--- src/rtl/exec_unit_pipe_if.sv ---
// Operand/result bundle with valid-ready handshakes between an issue stage and exec_unit_pipe.
// master drives operands and out_ready; slave (the execute unit) drives results, flags and in_ready.
interface exec_unit_pipe_if #(
  parameter int WIDTH = 16
);
  logic             in_valid;
  logic             in_ready;
  logic [3:0]       op;
  logic             alu_src;
  logic [WIDTH-1:0] a;
  logic [WIDTH-1:0] b;
  logic [WIDTH-1:0] imm;
  logic [WIDTH-1:0] pc;
  logic             out_valid;
  logic             out_ready;
  logic [WIDTH-1:0] result;
  logic [WIDTH-1:0] br_target;
  logic             zero;
  logic             ltz;
  logic             err;
  logic             busy;

  modport master (
    output in_valid, op, alu_src, a, b, imm, pc, out_ready,
    input  in_ready, out_valid, result, br_target, zero, ltz, err, busy
  );

  modport slave (
    input  in_valid, op, alu_src, a, b, imm, pc, out_ready,
    output in_ready, out_valid, result, br_target, zero, ltz, err, busy
  );
endinterface

--- src/rtl/exec_unit_pipe.sv ---
// Single-issue ALU execute stage: one registered result per accept, held until consumed.
// Macro EXEC_UNIT_MUL_EN adds an iterative shift-add multiplier (op 14, WIDTH cycles, busy while running).
module exec_unit_pipe #(
  parameter int WIDTH   = 16,
  parameter int SHAMT_W = 4
) (
  input logic             clk,
  input logic             rst,
  exec_unit_pipe_if.slave bus
);

  localparam logic [3:0] OP_ADD   = 4'd0;
  localparam logic [3:0] OP_SUB   = 4'd1;
  localparam logic [3:0] OP_AND   = 4'd2;
  localparam logic [3:0] OP_OR    = 4'd3;
  localparam logic [3:0] OP_XOR   = 4'd4;
  localparam logic [3:0] OP_ROL   = 4'd5;
  localparam logic [3:0] OP_ROR   = 4'd6;
  localparam logic [3:0] OP_SLL   = 4'd7;
  localparam logic [3:0] OP_SRL   = 4'd8;
  localparam logic [3:0] OP_SEQ   = 4'd9;
  localparam logic [3:0] OP_SLT   = 4'd10;
  localparam logic [3:0] OP_SLE   = 4'd11;
  localparam logic [3:0] OP_SCO   = 4'd12;
  localparam logic [3:0] OP_PASSB = 4'd13;

`ifdef EXEC_UNIT_MUL_EN
  localparam logic [3:0] OP_MUL   = 4'd14;
  typedef enum logic [1:0] {S_IDLE, S_MUL, S_DONE} state_e;
  logic [WIDTH-1:0]   acc_q, acc_d, mcand_q, mcand_d, mplier_q, mplier_d;
  logic [SHAMT_W-1:0] cnt_q, cnt_d;
`else
  typedef enum logic {S_IDLE = 1'b0} state_e;
`endif

  state_e             state_q, state_d;
  logic               out_valid_q, out_valid_d;
  logic [WIDTH-1:0]   result_q, result_d, br_target_q, br_target_d;
  logic               err_q, err_d;

  logic [WIDTH-1:0]   opb, alu_res, dif, rol_res, ror_res;
  logic [WIDTH:0]     sum, br_sum;
  logic [SHAMT_W-1:0] shamt;
  logic               add_ovf, sub_ovf, alu_err, in_ready, accept;

  always_comb begin
    opb     = bus.alu_src ? bus.imm : bus.b;
    shamt   = opb[SHAMT_W-1:0];
    sum     = {1'b0, bus.a} + {1'b0, opb};
    dif     = opb - bus.a;
    br_sum  = {1'b0, bus.pc} + {1'b0, bus.imm};
    // A shift by WIDTH yields zero, so amount 0 passes a through unchanged.
    rol_res = (bus.a << shamt) | (bus.a >> (WIDTH - int'(shamt)));
    ror_res = (bus.a >> shamt) | (bus.a << (WIDTH - int'(shamt)));
    add_ovf = (bus.a[WIDTH-1] == opb[WIDTH-1]) && (sum[WIDTH-1] != bus.a[WIDTH-1]);
    sub_ovf = (opb[WIDTH-1] != bus.a[WIDTH-1]) && (dif[WIDTH-1] != opb[WIDTH-1]);
    alu_res = '0;
    alu_err = br_sum[WIDTH];
    case (bus.op)
      OP_ADD:   begin alu_res = sum[WIDTH-1:0]; alu_err = br_sum[WIDTH] | add_ovf; end
      OP_SUB:   begin alu_res = dif;            alu_err = br_sum[WIDTH] | sub_ovf; end
      OP_AND:   begin alu_res = bus.a & opb;    alu_err = 1'b0; end
      OP_OR:    begin alu_res = bus.a | opb;    alu_err = 1'b0; end
      OP_XOR:   begin alu_res = bus.a ^ opb;    alu_err = 1'b0; end
      OP_ROL:   begin alu_res = rol_res;        alu_err = 1'b0; end
      OP_ROR:   begin alu_res = ror_res;        alu_err = 1'b0; end
      OP_SLL:   begin alu_res = bus.a << shamt; alu_err = 1'b0; end
      OP_SRL:   begin alu_res = bus.a >> shamt; alu_err = 1'b0; end
      OP_SEQ:   alu_res = {{(WIDTH-1){1'b0}}, bus.a == opb};
      OP_SLT:   alu_res = {{(WIDTH-1){1'b0}}, $signed(bus.a) <  $signed(opb)};
      OP_SLE:   alu_res = {{(WIDTH-1){1'b0}}, $signed(bus.a) <= $signed(opb)};
      OP_SCO:   alu_res = {{(WIDTH-1){1'b0}}, sum[WIDTH]};
      OP_PASSB: begin alu_res = opb;            alu_err = 1'b0; end
`ifdef EXEC_UNIT_MUL_EN
      OP_MUL:   alu_res = '0;
`endif
      default:  alu_err = 1'b1;
    endcase
  end

  assign in_ready = ~rst & (state_q == S_IDLE) & (~out_valid_q | bus.out_ready);
  assign accept   = bus.in_valid & in_ready;

  always_comb begin
    state_d     = state_q;
    out_valid_d = out_valid_q;
    result_d    = result_q;
    br_target_d = br_target_q;
    err_d       = err_q;
`ifdef EXEC_UNIT_MUL_EN
    acc_d       = acc_q;
    mcand_d     = mcand_q;
    mplier_d    = mplier_q;
    cnt_d       = cnt_q;
`endif
    case (state_q)
`ifdef EXEC_UNIT_MUL_EN
      S_MUL: begin
        acc_d    = acc_q + (mplier_q[0] ? mcand_q : '0);
        mcand_d  = mcand_q << 1;
        mplier_d = mplier_q >> 1;
        cnt_d    = cnt_q + SHAMT_W'(1);
        if (cnt_q == '1) begin
          state_d     = S_DONE;
          out_valid_d = 1'b1;
          result_d    = acc_d;
        end
      end
      S_DONE: begin
        if (bus.out_ready) begin
          state_d     = S_IDLE;
          out_valid_d = 1'b0;
        end
      end
`endif
      default: begin
        if (out_valid_q && bus.out_ready) out_valid_d = 1'b0;
        if (accept) begin
          br_target_d = br_sum[WIDTH-1:0];
          err_d       = alu_err;
          result_d    = alu_res;
          out_valid_d = 1'b1;
`ifdef EXEC_UNIT_MUL_EN
          // Multiply result stays invalid until the last shift-add step lands.
          if (bus.op == OP_MUL) begin
            result_d    = result_q;
            out_valid_d = 1'b0;
            state_d     = S_MUL;
            acc_d       = '0;
            mcand_d     = bus.a;
            mplier_d    = opb;
            cnt_d       = '0;
          end
`endif
        end
      end
    endcase
  end

  always_ff @(posedge clk) begin
    if (rst) begin
      state_q     <= S_IDLE;
      out_valid_q <= 1'b0;
      result_q    <= '0;
      br_target_q <= '0;
      err_q       <= 1'b0;
`ifdef EXEC_UNIT_MUL_EN
      acc_q       <= '0;
      mcand_q     <= '0;
      mplier_q    <= '0;
      cnt_q       <= '0;
`endif
    end else begin
      state_q     <= state_d;
      out_valid_q <= out_valid_d;
      result_q    <= result_d;
      br_target_q <= br_target_d;
      err_q       <= err_d;
`ifdef EXEC_UNIT_MUL_EN
      acc_q       <= acc_d;
      mcand_q     <= mcand_d;
      mplier_q    <= mplier_d;
      cnt_q       <= cnt_d;
`endif
    end
  end

  assign bus.in_ready  = in_ready;
  assign bus.out_valid = out_valid_q;
  assign bus.result    = result_q;
  assign bus.br_target = br_target_q;
  assign bus.err       = err_q;
  assign bus.zero      = (result_q == '0);
  assign bus.ltz       = result_q[WIDTH-1];
`ifdef EXEC_UNIT_MUL_EN
  assign bus.busy      = (state_q == S_MUL);
`else
  assign bus.busy      = 1'b0;
`endif

endmodule

--- src/flat_wrapper.sv ---
// flat-port wrapper written by rule: the top's interface ports become plain ports
module exec_unit_pipe_flat 
#(
  parameter int WIDTH   = 16,
  parameter int SHAMT_W = 4
)
  (clk, rst, bus_in_valid, bus_op, bus_alu_src, bus_a, bus_b, bus_imm, bus_pc, bus_out_ready, bus_in_ready, bus_out_valid, bus_result, bus_br_target, bus_zero, bus_ltz, bus_err, bus_busy);
  exec_unit_pipe_if #(.WIDTH(WIDTH)) bus_i ();
  input logic clk;
  input logic rst;
  input wire logic [$bits(bus_i.in_valid)-1:0] bus_in_valid;
  input wire logic [$bits(bus_i.op)-1:0] bus_op;
  input wire logic [$bits(bus_i.alu_src)-1:0] bus_alu_src;
  input wire logic [$bits(bus_i.a)-1:0] bus_a;
  input wire logic [$bits(bus_i.b)-1:0] bus_b;
  input wire logic [$bits(bus_i.imm)-1:0] bus_imm;
  input wire logic [$bits(bus_i.pc)-1:0] bus_pc;
  input wire logic [$bits(bus_i.out_ready)-1:0] bus_out_ready;
  output wire logic [$bits(bus_i.in_ready)-1:0] bus_in_ready;
  output wire logic [$bits(bus_i.out_valid)-1:0] bus_out_valid;
  output wire logic [$bits(bus_i.result)-1:0] bus_result;
  output wire logic [$bits(bus_i.br_target)-1:0] bus_br_target;
  output wire logic [$bits(bus_i.zero)-1:0] bus_zero;
  output wire logic [$bits(bus_i.ltz)-1:0] bus_ltz;
  output wire logic [$bits(bus_i.err)-1:0] bus_err;
  output wire logic [$bits(bus_i.busy)-1:0] bus_busy;
  assign bus_i.in_valid = bus_in_valid;
  assign bus_i.op = bus_op;
  assign bus_i.alu_src = bus_alu_src;
  assign bus_i.a = bus_a;
  assign bus_i.b = bus_b;
  assign bus_i.imm = bus_imm;
  assign bus_i.pc = bus_pc;
  assign bus_i.out_ready = bus_out_ready;
  assign bus_in_ready = bus_i.in_ready;
  assign bus_out_valid = bus_i.out_valid;
  assign bus_result = bus_i.result;
  assign bus_br_target = bus_i.br_target;
  assign bus_zero = bus_i.zero;
  assign bus_ltz = bus_i.ltz;
  assign bus_err = bus_i.err;
  assign bus_busy = bus_i.busy;
  exec_unit_pipe #(.WIDTH(WIDTH), .SHAMT_W(SHAMT_W)) u_core (.clk(clk), .rst(rst), .bus(bus_i));
endmodule
--- config.mk ---
export PLATFORM = asap7
export DESIGN_NAME = exec_unit_pipe_flat
export DESIGN_NICKNAME = d
export VERILOG_FILES = /design/src/rtl/exec_unit_pipe_if.sv /design/src/rtl/exec_unit_pipe.sv /design/src/flat_wrapper.sv
export SDC_FILE = /design/constraint.sdc
export NUM_CORES = 1
export LEC_CHECK = 0
export CAP_MARGIN = 20
export CORE_MARGIN = 0.5
export CORE_UTILIZATION = 50
export CORNER = TC
export DETAILED_ROUTE_END_ITERATION = 8
export DONT_BUFFER_PORTS = 1
export PLACE_DENSITY = 0.66
export SYNTH_ARGS = -nofsm -noshare
export SYNTH_HDL_FRONTEND = slang
export SYNTH_SLANG_ARGS = --single-unit
--- constraint.sdc ---
# times in ps, capacitances in fF
create_clock -name clk -period 1520 [get_ports clk]
set_input_delay 304 -clock clk [delete_from_list [all_inputs] [get_ports clk]]
set_output_delay 304 -clock clk [all_outputs]
set_load 1 [all_outputs]
==> flow_metrics.py <==
metrics = {
    "worst_hold_path": {
        "worstHoldEndpoint": "u_core.bus.br_target[10]",
        "hold_path_startpoint": "u_core.bus.br_target[10]",
        "whs_path_depth": 2,
        "min_path_type": "flop to flop",
    },
    "timing": {
        "timing.final.hold_violations": 0,
        "finalSetupViolCount": 0,
        "fin_crit_sh_pct": 56.3,
        "drv_slew": 0,
        "timing.hold.ws_ps": 63.5,
        "final.setup.tns_ps": 0,
        "final_period_minus_worst_setup_slack_ps": 856,
        "worst_pin_slew_ps": 204,
        "maxSlewHeadroom_pct": 36.2,
        "grt_setup_unrepaired": "no",
        "skew_final_ps": 2.86,
        "maxClockFrequency_mhz": 1170,
    },
    "routing": {
        "post-route-drc-count": 0,
        "routedWlPerCell_um": 2.96,
        "wirelength_mm": 3.15,
        "vias_per_cell": 9.36,
        "via_count": 9960,
        "detailed_router_iteration_count_before_antenna_repair": 4,
        "m4WireLength_um": 572,
        "final_ant_viol_nets": 0,
        "routedLengthm2_mm": 1.11,
        "detailroute.wirelength.m3_mm": 1.39,
        "first_iter_violations": 384,
    },
    "synthesis": {
        "synth_seq_cells": 34,
        "post_synth_num_cell_types": 47,
        "synth_fp_nets": 1107,
        "postSynth.asyncResetShare_pct": 0,
        "synth_cells": 1028,
        "synth_area_um2": 110,
        "synth_seq_area_share_pct": 9.01,
        "average_cell_area_after_synthesis_um2": 0.107,
        "synth.yosys.warnings": 1,
        "ys_dominant_reg_cell": "DFFHQNx1_ASAP7_75t_R",
    },
    "power": {
        "areal_power_density_over_the_cells_nw_per_um2": 1430,
        "power.ir.vdd_worst_mv": 0.604,
        "power_uw": 153,
        "power_leakage_nw": 84.6,
    },
    "floorplan": {
        "core_um2": 215,
        "design.portCount": 111,
        "num_rows": 54,
        "die_y_extent_um": 15.8,
        "die_width_um": 15.8,
        "floorplan.die_area_um2": 251,
        "start_util_pct": 51.2,
    },
    "worst_setup_path": {
        "r2r-start": "u_core.bus.out_valid",
        "timing.critical_path.buf_inv": 2,
        "crit_path_max_fanout": 49,
        "cp_cell_sequence": "NAND2x1, OA21x2, INVx2, FAx1, INVx1, MAJx2, MAJx2, AO21x1, AO21x1, AO221x1, OA211x2, XOR2x2, AO221x1, OA21x2",
        "length_in_cells_of_the_worst_reg_to_reg_path": 11,
        "sort_of_element_at_the_start_of_the_critical_path": "input pin",
        "cp_top_family": "compound AO/OA/AOI/OAI gates",
        "crit_slowest_cell": "INVx2_ASAP7_75t_R",
        "worst-endpoint-required_ps": 1565,
        "critPathArrivalTime_ps": 901,
        "setup.worst_path.class": "input pin to flop",
        "worst_path_largest_cell_delay_ps": 114,
        "setup.reg_to_reg.worst_slack_ps": 1137,
        "end_kind": "flop",
        "worstReg2RegEnd": "u_core.bus.result[10]",
    },
    "placed_design": {
        "post-dp-hpwl_mm": 2.39,
        "io_buffer_count": 0,
        "finalWeightedCongestion": 0.642,
        "place_inst": 1056,
    },
    "cts": {
        "path_clk_slew_ps": 23,
        "cts_buffers": 5,
        "ctsLongestPathBuffers": 2,
        "clock_sink_count": 34,
        "postCtsHoldBufs": 0,
        "ctsHtreeMaxLevel": 2,
        "worst_skew_pair.late_latency_ps": 56,
        "setup_fix_buffers_added_after_clock_tree_synthesis": 0,
        "ctsResizeCount": 0,
        "clk_root_buffer_cell": "BUFx4_ASAP7_75t_R",
        "tritoncts": "built",
    },
    "global_routing": {
        "grt_first_pass_wirelength_mm": 4.61,
        "via_count_of_the_first_global_routing_pass": 8071,
        "pin_count_of_the_biggest_net_entering_global_routing": 50,
        "grt_use_total_pct": 14.7,
        "globalRouteOverflowTotal": 0,
    },
    "final_layout": {
        "final_standard_cell_count_with_taps_included_and_fillers_excluded": 1064,
        "design.final.nets": 1034,
        "layout_commonest_cell": "AO21x1_ASAP7_75t_R",
        "syn2layout_area_growth_pct": -2.76,
        "layout.cells.most_common_list": "AO21x1_ASAP7_75t_R (155), AND2x2_ASAP7_75t_R (104), INVx1_ASAP7_75t_R (71)",
        "diodes": 0,
        "post_route_cells_drive_above_1_share_pct": 43.6,
        "fin_util_pct": 49.8,
    },
    "job": {
        "maxCapViolCount": 0,
    },
    "status": {
        "run_status": "finished clean",
    },
}
## routing by layer
metal  GRT usage [%]  share of wire [%]
M7                 0                  0
M6                 0              0.032
M3              27.1                 44
M2              36.6                 35
M4              6.01                 18
M5              2.06                2.7
## logic make-up (layout without fill, tap and decap cells)
kind of cell,after synthesis,count (layout),share of synthesized area (%)
AO/OA/AOI/OAI,377,377,37.5
AND/OR/NAND/NOR,342,342,27.9
buffers and inverters,158,86,9.69
XOR/XNOR,59,59,8.63
adder cells (fa/ha/maj),57,57,7.20
flip-flops,34,34,9.01
other,1,1,0.0398
## per-stage QoR
stage	area [um^2]	setup slack, ps
after global placement	106	620
after CTS	107	679
after detailed placement	106	614
final	107	664
after global routing	107	650
after floorplan	110	709
## worst min-delay path: stages, from the launching register on
cell and delay [ps]:
DFFHQNx1_ASAP7_75t_R 53, OR3x1_ASAP7_75t_R 19, OAI21x1_ASAP7_75t_R 7
## worst max path at each step
| stage | slack [ps] | from | end | cells past startpoint |
|---|---|---|---|---|
| floorplan | 709 | bus_alu_src | u_core.bus.result[14] | 18 |
| global placement | 620 | bus_alu_src | u_core.bus.result[14] | 14 |
| detailed placement | 614 | bus_alu_src | u_core.bus.result[14] | 14 |
| CTS | 679 | bus_alu_src | u_core.bus.result[14] | 14 |
| global route | 650 | bus_alu_src | u_core.bus.result[14] | 14 |
| finish | 664 | bus_alu_src | u_core.bus.result[14] | 14 |
## Yosys cell counts, types with 3 or more instances
master	number	area [um^2]
NOR2x1_ASAP7_75t_R	20	1.75
AO32x1_ASAP7_75t_R	8	0.933
AO221x1_ASAP7_75t_R	50	7.29
NAND2x1_ASAP7_75t_R	24	2.10
OA211x2_ASAP7_75t_R	50	5.83
AO22x1_ASAP7_75t_R	11	1.44
AND2x2_ASAP7_75t_R	104	9.10
OA21x2_ASAP7_75t_R	68	6.94
AND4x1_ASAP7_75t_R	17	1.74
XNOR2x2_ASAP7_75t_R	38	6.09
INVx1_ASAP7_75t_R	71	3.11
OR3x1_ASAP7_75t_R	40	3.50
BUFx4f_ASAP7_75t_R	3	0.350
BUFx3_ASAP7_75t_R	4	0.350
MAJx2_ASAP7_75t_R	51	6.69
AND5x1_ASAP7_75t_R	3	0.350
AND3x1_ASAP7_75t_R	57	4.99
AO21x1_ASAP7_75t_R	155	13.6
FAx1_ASAP7_75t_R	6	1.22
OR5x1_ASAP7_75t_R	3	0.350
AOI21x1_ASAP7_75t_R	9	1.05
XOR2x2_ASAP7_75t_R	19	3.05
BUFx12f_ASAP7_75t_R	4	1.05
OAI21x1_ASAP7_75t_R	9	1.05
OR4x1_ASAP7_75t_R	12	1.22
BUFx6f_ASAP7_75t_R	3	0.437
BUFx2_ASAP7_75t_R	70	5.10
OR2x2_ASAP7_75t_R	58	5.07
DFFHQNx1_ASAP7_75t_R	34	9.91
## flip-flops by register name, indices dropped and copies added (netlist names)
signal	flops
u_core.bus.br_target	16
u_core.bus.result	16
u_core.bus.err	1
u_core.bus.out_valid	1
## power breakdown
| group | internal [mW] | leakage, nW | switching, mW |
|---|---|---|---|
| clock network | 0.00769 | 0.887 | 0.0103 |
| logic | 0.0533 | 76.0 | 0.0491 |
| registers | 0.0306 | 7.71 | 0.00161 |
| total | 0.0916 | 84.6 | 0.0609 |
## cell type report
type / instances / area (um^2)
Fill cell: 1230 / 108
Multi-Input combinational cell: 835 / 89.4
Sequential cell: 34 / 9.91
Inverter: 73 / 3.27
Tap cell: 108 / 3.15
Clock buffer: 6 / 0.627
Timing Repair Buffer: 5 / 0.437
Clock inverter: 2 / 0.146
Tie cell: 1 / 0.0437
Note: power is estimated with default switching activity, not from simulation.
